`config.mk`:
```
export PLATFORM = ihp-sg13g2
export DESIGN_NAME = instr_fetch_dispatch
export DESIGN_NICKNAME = d
export VERILOG_FILES = /design/src/rtl/instr_fetch_dispatch.sv
export SDC_FILE = /design/constraint.sdc
export NUM_CORES = 1
export LEC_CHECK = 0
export BUFFER_PORTS_ARGS = -buffer_cell sg13g2_buf_2
export CELL_PAD_IN_SITES_DETAIL_PLACEMENT = 1
export CELL_PAD_IN_SITES_GLOBAL_PLACEMENT = 1
export CORE_UTILIZATION = 46
export DETAILED_ROUTE_END_ITERATION = 10
export GPL_ROUTABILITY_DRIVEN = 1
export GPL_TIMING_DRIVEN = 0
export PLACE_DENSITY_LB_ADDON = 0.2
export SYNTH_ARGS = -nofsm -noshare
export SYNTH_HDL_FRONTEND = slang
export SYNTH_SLANG_ARGS = --single-unit
```
`constraint.sdc`:
```
create_clock -name clk -period 2.31 [get_ports clk]
set_input_delay 0.3465 -clock clk [delete_from_list [all_inputs] [get_ports clk]]
set_output_delay 0.3465 -clock clk [all_outputs]
set_load 0.03 [all_outputs]
```
`src/rtl/instr_fetch_dispatch.sv`:
```
// Instruction sequencer: fetches a word, decodes its opcode and starts the matching
// execution FSM, with bounded waits on the memory and execution handshakes.
module instr_fetch_dispatch #(
  parameter int IW      = 16,
  parameter int TIMEOUT = 15
) (
  input  logic          clk,
  input  logic          reset,
  input  logic          run,
  input  logic          mem_ready,
  input  logic [IW-1:0] instr_in,
  input  logic          exec_done,
  output logic          pc_out_en,
  output logic          mem_read,
  output logic [IW-1:0] ir,
  output logic          start_reg_alu,
  output logic          start_imm_alu,
  output logic          start_mem,
  output logic          start_branch,
  output logic          pc_inc,
  output logic          halted,
  output logic          err,
  output logic [7:0]    instr_count
);

  localparam int WW = (TIMEOUT < 1) ? 1 : $clog2(TIMEOUT + 1);

  typedef enum logic [3:0] {
    IDLE, FETCH, FETCH_WAIT, DECODE, DISPATCH, EXEC_WAIT, NOP, HALT, ERROR
  } state_t;

  state_t        state, next_state;
  logic [WW-1:0] wait_cnt;
  logic [3:0]    opcode;
  logic          timed_out;
  logic          in_wait;
  logic          retire;

  assign opcode    = ir[IW-1:IW-4];
  assign timed_out = (wait_cnt == WW'(TIMEOUT));
  assign in_wait   = (state == FETCH_WAIT) || (state == EXEC_WAIT);
  assign retire    = (state == NOP) || ((state == EXEC_WAIT) && exec_done);

  // Wait counter restarts whenever a wait state is entered or left.
  always_ff @(posedge clk) begin
    if (!reset) begin
      state       <= IDLE;
      ir          <= '0;
      instr_count <= '0;
      wait_cnt    <= '0;
    end else begin
      state <= next_state;
      if ((state == FETCH_WAIT) && mem_ready)
        ir <= instr_in;
      if (retire)
        instr_count <= instr_count + 8'd1;
      if (in_wait && (next_state == state))
        wait_cnt <= wait_cnt + WW'(1);
      else
        wait_cnt <= '0;
    end
  end

  always_comb begin
    next_state    = state;
    pc_out_en     = 1'b0;
    mem_read      = 1'b0;
    start_reg_alu = 1'b0;
    start_imm_alu = 1'b0;
    start_mem     = 1'b0;
    start_branch  = 1'b0;
    pc_inc        = 1'b0;
    halted        = 1'b0;
    err           = 1'b0;
    case (state)
      IDLE: begin
        if (run)
          next_state = FETCH;
      end
      FETCH: begin
        pc_out_en  = 1'b1;
        mem_read   = 1'b1;
        next_state = FETCH_WAIT;
      end
      // A handshake arriving on the timeout cycle still wins.
      FETCH_WAIT: begin
        pc_out_en = 1'b1;
        mem_read  = 1'b1;
        if (mem_ready)
          next_state = DECODE;
        else if (timed_out)
          next_state = ERROR;
      end
      DECODE: begin
        case (opcode)
          4'h0:                                            next_state = NOP;
          4'h1, 4'h2, 4'h3, 4'h4, 4'h5, 4'h6, 4'h7, 4'h8: next_state = DISPATCH;
          4'hF:                                            next_state = HALT;
          default:                                         next_state = ERROR;
        endcase
      end
      DISPATCH: begin
        case (opcode)
          4'h1, 4'h2, 4'h3: start_reg_alu = 1'b1;
          4'h4, 4'h5, 4'h6: start_imm_alu = 1'b1;
          4'h7:             start_mem     = 1'b1;
          4'h8:             start_branch  = 1'b1;
          default:          ;
        endcase
        next_state = EXEC_WAIT;
      end
      EXEC_WAIT: begin
        if (exec_done)
          next_state = run ? FETCH : IDLE;
        else if (timed_out)
          next_state = ERROR;
      end
      NOP: begin
        pc_inc     = 1'b1;
        next_state = run ? FETCH : IDLE;
      end
      HALT:    halted = 1'b1;
      ERROR:   err    = 1'b1;
      default: next_state = IDLE;
    endcase
  end

endmodule

```
`ihp-sg13g2_excerpts/config.mk`:
```
# From ihp-sg13g2/config.mk (excerpt)
# The design's config.mk overrides what is set with ?=.
export DONT_USE_CELLS += \
sg13g2_lgcp_1 \
sg13g2_sighold \
sg13g2_slgcp_1 \
sg13g2_dfrbp_2
export IO_PLACER_V ?= Metal2
export IO_PLACER_H ?= Metal3
export MIN_ROUTING_LAYER    ?= Metal2
export MAX_ROUTING_LAYER    ?= Metal5
```
`ihp-sg13g2_excerpts/tech.lef`:
```
# From ihp-sg13g2/lef/sg13g2_tech.lef (excerpt)
LAYER Metal1
  TYPE ROUTING ;
  DIRECTION HORIZONTAL ;
  PITCH 0.42 ;
  WIDTH 0.16 ;
END Metal1
LAYER Metal2
  TYPE ROUTING ;
  DIRECTION VERTICAL ;
  PITCH 0.48 ;
  WIDTH 0.20 ;
END Metal2
LAYER Metal3
  TYPE ROUTING ;
  DIRECTION HORIZONTAL ;
  PITCH 0.42 ;
  WIDTH 0.20 ;
END Metal3
LAYER Metal4
  TYPE ROUTING ;
  DIRECTION VERTICAL ;
  PITCH 0.48 ;
  WIDTH 0.20 ;
END Metal4
LAYER Metal5
  TYPE ROUTING ;
  DIRECTION HORIZONTAL ;
  PITCH 0.42 ;
  WIDTH 0.20 ;
END Metal5
# From ihp-sg13g2/lef/sg13g2_stdcell.lef (excerpt)
SITE CoreSite
  CLASS CORE ;
  SIZE 0.48 BY 3.78 ;
END CoreSite
```
`ihp-sg13g2_excerpts/setRC.tcl`:
```
# From ihp-sg13g2/setRC.tcl (excerpt)
# Resistance in kohm and capacitance in pF, per um of wire. Final timing uses extracted values instead.
set_layer_rc -layer Metal2 -resistance 2.53519E-03 -capacitance 1.69121E-04
set_layer_rc -layer Metal3 -resistance 1.54329E-03 -capacitance 1.82832E-04
set_layer_rc -layer Metal4 -resistance 6.31424E-04 -capacitance 1.66454E-04
set_layer_rc -layer Metal5 -resistance 6.84051E-04 -capacitance 8.57431E-05
set_wire_rc -signal -resistance 2.07259E-03 -capacitance 1.73072E-04
set_wire_rc -clock -resistance 2.48603E-03 -capacitance 1.44812E-04
```
`ihp-sg13g2_excerpts/cells.lib`:
```
/* Parts of the Liberty data used for synthesis and timing (excerpt, values as in the source).
   Cells: for some kinds of gate, the type with the most instances after synthesis. Some cells of
   the worst setup path after synthesis are included. Some of that path's arcs have their delay
   table, in full. Other cells, attributes and tables are omitted. */
/* ihp-sg13g2/lib/sg13g2_stdcell_typ_1p20V_25C.lib */
library (sg13g2_stdcell_typ_1p20V_25C) {
  delay_model : table_lookup;
  capacitive_load_unit (1,pf);
  leakage_power_unit : "1pW";
  time_unit : "1ns";
  voltage_unit : "1V";
  nom_temperature : 25;
  nom_voltage : 1.2;
  operating_conditions (sg13g2_stdcell_typ_1p20V_25C) {
    process : 1;
    temperature : 25;
    voltage : 1.2;
  }
  lu_table_template (TIMING_DELAY_7x7ds1) {
    variable_1 : input_net_transition;
    variable_2 : total_output_net_capacitance;
  }
  cell (sg13g2_and2_1) {
    area : 9.072;
    cell_leakage_power : 137.61;
    pin (X) {
      direction : "output";
      function : "(A*B)";
    }
    pin (A) {
      direction : "input";
      capacitance : 0.00254256;
      rise_capacitance : 0.00254437;
      fall_capacitance : 0.00254074;
    }
    pin (B) {
      direction : "input";
      capacitance : 0.00253612;
      rise_capacitance : 0.0025895;
      fall_capacitance : 0.00248274;
    }
  }
  cell (sg13g2_buf_1) {
    area : 7.2576;
    pin (X) {
      direction : "output";
      function : "A";
      timing () {
        related_pin : "A";
        timing_sense : positive_unate;
        timing_type : combinational;
        cell_rise (TIMING_DELAY_7x7ds1) {
          index_1 ("0.0186, 0.0966, 0.174, 0.3294, 0.6408, 1.263, 2.5074");
          index_2 ("0.001, 0.0234, 0.039, 0.0648, 0.108, 0.18, 0.3");
          values ( \
            "0.0497009, 0.115315, 0.158891, 0.230819, 0.350969, 0.551218, 0.884669", \
            "0.0829743, 0.149228, 0.192875, 0.26469, 0.385024, 0.585176, 0.91895", \
            "0.103788, 0.170779, 0.214343, 0.286279, 0.406452, 0.606907, 0.940268", \
            "0.132908, 0.202704, 0.246186, 0.317797, 0.437829, 0.63809, 0.971759", \
            "0.172056, 0.249008, 0.292117, 0.363637, 0.483223, 0.683356, 1.01661", \
            "0.224761, 0.315172, 0.358203, 0.429152, 0.5489, 0.747993, 1.08054", \
            "0.295565, 0.406667, 0.45348, 0.525325, 0.64542, 0.845755, 1.1786" \
          );
        }
      }
    }
    pin (A) {
      direction : "input";
      capacitance : 0.00226339;
      rise_capacitance : 0.00229273;
      fall_capacitance : 0.00223405;
    }
  }
  cell (sg13g2_dfrbpq_1) {
    area : 48.9888;
    cell_leakage_power : 510.516;
    pin (Q) {
      direction : "output";
      function : "IQ";
      timing () {
        related_pin : "CLK";
        timing_sense : non_unate;
        timing_type : rising_edge;
        cell_fall (TIMING_DELAY_7x7ds1) {
          index_1 ("0.0186, 0.0966, 0.174, 0.3294, 0.6408, 1.263, 2.5074");
          index_2 ("0.001, 0.0234, 0.039, 0.0648, 0.108, 0.18, 0.3");
          values ( \
            "0.154285, 0.209118, 0.243731, 0.300859, 0.396453, 0.555453, 0.820278", \
            "0.191894, 0.246853, 0.281603, 0.338701, 0.434144, 0.593605, 0.857955", \
            "0.217177, 0.272107, 0.306819, 0.363899, 0.459339, 0.618299, 0.883161", \
            "0.253708, 0.308658, 0.343414, 0.400468, 0.495945, 0.654813, 0.919667", \
            "0.304544, 0.359502, 0.394272, 0.451322, 0.546755, 0.705678, 0.97054", \
            "0.373717, 0.428682, 0.463415, 0.520528, 0.615938, 0.774976, 1.03977", \
            "0.460282, 0.51517, 0.549932, 0.607023, 0.702482, 0.861511, 1.12629" \
          );
        }
      }
    }
    pin (CLK) {
      direction : "input";
      capacitance : 0.00276968;
      rise_capacitance : 0.00296935;
      fall_capacitance : 0.00253673;
    }
    pin (D) {
      direction : "input";
      capacitance : 0.00141962;
      rise_capacitance : 0.00140953;
      fall_capacitance : 0.00142972;
    }
    pin (RESET_B) {
      direction : "input";
      capacitance : 0.00508666;
      rise_capacitance : 0.00509659;
      fall_capacitance : 0.00507838;
    }
    ff (IQ,IQN) {
      clear : "RESET_B'";
      clocked_on : "CLK";
      next_state : "D";
    }
  }
  cell (sg13g2_mux2_1) {
    area : 18.144;
    cell_leakage_power : 246.339;
    pin (X) {
      direction : "output";
      function : "(!S*A0)+(S*A1)";
    }
    pin (A0) {
      direction : "input";
      capacitance : 0.00278055;
      rise_capacitance : 0.00282301;
      fall_capacitance : 0.00273808;
    }
    pin (A1) {
      direction : "input";
      capacitance : 0.00288461;
      rise_capacitance : 0.0029269;
      fall_capacitance : 0.00284232;
    }
    pin (S) {
      direction : "input";
      capacitance : 0.00505031;
      rise_capacitance : 0.00509659;
      fall_capacitance : 0.00500403;
    }
  }
  cell (sg13g2_nor3_1) {
    area : 9.072;
    pin (Y) {
      direction : "output";
      function : "!(A+B+C)";
      timing () {
        related_pin : "C";
        timing_sense : negative_unate;
        timing_type : combinational;
        cell_rise (TIMING_DELAY_7x7ds1) {
          index_1 ("0.0186, 0.0966, 0.174, 0.3294, 0.6408, 1.263, 2.5074");
          index_2 ("0.001, 0.0234, 0.039, 0.0648, 0.108, 0.18, 0.3");
          values ( \
            "0.05497, 0.255903, 0.392517, 0.618077, 0.995398, 1.62475, 2.67217", \
            "0.079928, 0.28532, 0.42247, 0.648649, 1.02742, 1.6559, 2.70405", \
            "0.0963977, 0.315647, 0.452484, 0.678887, 1.0568, 1.68655, 2.73439", \
            "0.11943, 0.375461, 0.516709, 0.74326, 1.12112, 1.75048, 2.79877", \
            "0.152682, 0.473243, 0.633798, 0.873176, 1.25466, 1.88333, 2.93113", \
            "0.200094, 0.611651, 0.809913, 1.09075, 1.50509, 2.14683, 3.19143", \
            "0.268871, 0.802406, 1.05985, 1.41127, 1.91209, 2.6306, 3.7215" \
          );
        }
      }
    }
    pin (A) {
      direction : "input";
      capacitance : 0.00301098;
      rise_capacitance : 0.00297013;
      fall_capacitance : 0.00305182;
    }
    pin (B) {
      direction : "input";
      capacitance : 0.00302226;
      rise_capacitance : 0.00301265;
      fall_capacitance : 0.00303188;
    }
    pin (C) {
      direction : "input";
      capacitance : 0.00289876;
      rise_capacitance : 0.00297618;
      fall_capacitance : 0.00282134;
    }
  }
}
```
### Use of the excerpt's cells after synthesis

Instances and area
* dfrbpq_1: count 36, total area 1763.6 µm²
* mux2_1: count 19, total area 344.7 µm²
* and2_1: count 19, total area 172.4 µm²
* buf_1: count 5, total area 36.3 µm²
* nor3_1: count 3, total area 27.2 µm²
* other types (26): count 107, total area 1086.8 µm²
* all cells: count 189, total area 3431.0 µm²

### Slew, load and delay along the worst setup path after synthesis

OpenSTA, ideal clock, no wires.

* kind: reg-to-output
* launch clock arrival: 0.0000 ns

Arc by arc
* dfrbpq_1: arc CLK -> Q, edges rise -> fall, input slew 0.0000 ns, load 0.0113 pF, arc delay 0.1704 ns
* buf_8: arc A -> X, edges fall -> fall, input slew 0.0439 ns, load 0.0337 pF, arc delay 0.0867 ns
* xnor2_1: arc B -> Y, edges fall -> fall, input slew 0.0289 ns, load 0.0084 pF, arc delay 0.1066 ns
* nor3_1: arc C -> Y, edges fall -> rise, input slew 0.0699 ns, load 0.0323 pF, arc delay 0.3533 ns
* buf_1: arc A -> X, edges rise -> rise, input slew 0.4308 ns, load 0.0300 pF, arc delay 0.2361 ns

* data arrival time: 0.9532 ns
* data required time: 1.9635 ns
* setup slack: 1.0103 ns

==> flow_summary.yaml <==
setup_path:
  crit_type: "flip-flop to flip-flop"
  worstSetupStartpointType: "flip-flop"
  worst_ep_required_time_ns: 2.42
  slowest_stage: "nor2b_2"
  worstPathCellList: "buf_8 -> buf_1 -> nor2b_2 -> nand3_1 -> buf_4 -> buf_1 -> buf_4 -> buf_1 -> mux2_1 -> and2_1"
  worst_setup_path_end_kind: "flip-flop"
  cp_max_fo: 8
  worst-path-stages: 10
  path_delay_family: "buffers and inverters"
  rr_worst_depth: 10
  slowest_delay_ns: 0.21
  cp_common_cell: "buf_1"
  arrival_ns: 1.85
  worst-path-buf-inv: 6
placement:
  globalplace.congestion: 0.513
  dp_hpwl_um: 5520
  io_buffers: 53
  dp_cells: 285
  preCtsSetupSlack_ns: 0.579
timing:
  drv_fanout: 0
  hold_viol: 0
  finClkSkew_ns: 0.00451
  rsz0062_at_grt: "no"
  final.period_utilization_pct: 75.5
  layout_setup_ws_ns: 0.566
  period_needed_ns: 1.74
  final-setup-viol-count: 0
  fmax_mhz: 573
  slew_headroom_pct: 90.3
  maxSlewViolCount: 0
  tightest_slew_ns: 0.243
  hold_slack_ns: 0.325
  fin_setup_tns_ns: 0
floorplanning:
  fp-row-count: 22
  dieHeight_um: 121
  start_util_pct: 48.0
  ios: 54
  n_tap_cell: 0
  coreArea_mm2: 0.00715
  die_area_mm2: 0.0147
  fp.dieW_um: 121
grt:
  busiest_layer: "Metal2"
  use_metal3_pct: 10.6
  grt_pass1_vias: 1720
  grt_pass1_wl_um: 11100
  grt_max_degree: 9
  grt_use_total_pct: 6.95
  antenna_found_initial: 0
  grt_remaining_overflow: 0
  grt_util_metal4_pct: 0
  use_metal2_pct: 18.0
clock_network:
  cts_resized: 0
  cts_root_buf: "buf_4"
  clk_latency_ns: 0.22
  clock_path_buffers: 2
  cts_sinks: 36
  numCtsBuffers: 9
  cts_tree: "built"
  htree_levels: 3
  cts_setup_buffers: 0
  cts.reportedPaths.clkPinSlew_ns: 0.04
  hold_buffers: 0
routing:
  first_pass_iters: 4
  routed_wl_um: 6880
  drt-wirelength-per-cell_um: 23.1
  num_vias: 1542
  drc: 0
  antenna_left: 0
  detail_route.vias_per_cell: 5.17
  first_iter_violations: 71
flow_run:
  cap_violations: 0
synthesis:
  synth_area_leader_cell: "dfrbpq_1"
  yosys.area.top_type_share_pct: 51.4
  netlist_top_cells_area: "dfrbpq_1 (51%), mux2_1 (10%), and2_1 (5.0%)"
  ys_seq_area_share_pct: 51.4
  ys_types: 31
  synth-seq-cells: 36
  netlist_instances: 189
  synth_area_mm2: 0.00343
  avgSynthCellArea_um2: 18.2
  ys_warn_count: 1
  yosysMostFrequentCell: "dfrbpq_1"
  synth_common_cells: "dfrbpq_1 (36), and2_1 (19), mux2_1 (19)"
  synth_ff_type: "dfrbpq_1"
final_layout:
  syn_to_final_growth_pct: 27.6
  drive_above_1_share_pct: 23.5
  final_nets: 317
  fill_cells: 500
  antennaDiodeCount: 0
  finalNonFillerCells: 298
min_path:
  hold_path_depth: 3
  hp-class: "primary input to flip-flop"
status:
  run_status: "completed"
pwr:
  p_leak_nw: 162
  peakVddDrop_uv: 2200
  pwr_density_cell_mw_per_mm2: 302
==> layout by cell type (no fill, tap or decap), types with 3 or more instances in the layout <==
cell type  netlist  layout
a21oi_1          5       5
and2_1          19      19
and3_1           3       3
buf_1            5      13
buf_2            0      53
buf_4            2      11
dfrbpq_1        36      36
inv_1            6      10
mux2_1          19      19
nand2_1          8       8
nand2b_1         3       3
nand3_1         15      15
nand3b_1         4       4
nand4_1          5       5
nor2_1          16      16
nor2b_1          5       5
nor3_1           3       3
nor4_1           5       5
o21ai_1          4       4
tiehi            1      36
xnor2_1          4       4
xor2_1           8       8
==> cells by family (layout without fill, tap and decap cells) <==
logic type                Yosys count  count (layout)  synth area share (%)
muxes                              19              19                  10.0
DFF                                36              36                  51.4
AOI/OAI and AO/OA                  12              12                  3.49
xor gates and xnor gates           12              12                  5.08
and+or+nand+nor                    94              94                  25.5
other                               1              36                 0.212
buffers and inverters              15              89                  4.23
==> cell type report <==
cell class / count / area (µm²) / area share [%]
plain buffers: 9 / 112 / 2.57
clock inverters: 4 / 21.8 / 0.498
repair buffers: 61 / 539 / 12.3
tie cells: 36 / 261 / 5.97
multi-input cells: 137 / 1520 / 34.6
inverters: 6 / 32.7 / 0.746
clock buffers: 9 / 131 / 2.99
flip-flops and latches: 36 / 1760 / 40.3
==> per-stage QoR <==
| stage | power (mW) | area, µm² | util [%] |
|---|---|---|---|
| after floorplan | 0.985 | 3690 | - |
| after global placement | 1.03 | 4170 | 58.3 |
| after detailed placement | 1.04 | 4220 | 59.1 |
| after CTS | 1.33 | 4380 | 61.2 |
| after global routing | 1.37 | 4380 | 61.2 |
| final | 1.32 | 4380 | 61.2 |
==> where the power goes <==
group / internal (mW) / switching [mW]
sequential: 0.862 / 0.00844
combinational: 0.0711 / 0.0867
clock: 0.148 / 0.146
==> per-layer routing <==
| metal | vias to the layer above | wire length (µm) |
|---|---|---|
| Metal1 | 858 | - |
| Metal2 | 678 | 4080 |
| Metal3 | 6 | 2780 |
| Metal4 | 0 | 17 |
| Metal5 | - | 0 |
==> path summary, 6_finish.rpt <==
check / from / end / slack, ns
min: reset / flip-flop / 0.32
min reg2reg: instr_count[7] / instr_count[7] / 0.32
max: state[1] / ir[5] / 0.57
max reg2reg: state[1] / ir[5] / 0.57
==> worst register-to-register path, stage by stage (launching register included) <==
cell      delay [ns]
dfrbpq_1        0.19
buf_8           0.08
buf_1           0.15
nor2b_2         0.21
nand3_1         0.12
buf_4           0.11
buf_1           0.16
buf_4           0.13
buf_1           0.19
mux2_1          0.20
and2_1          0.09
(Power assumes the default switching activity.)
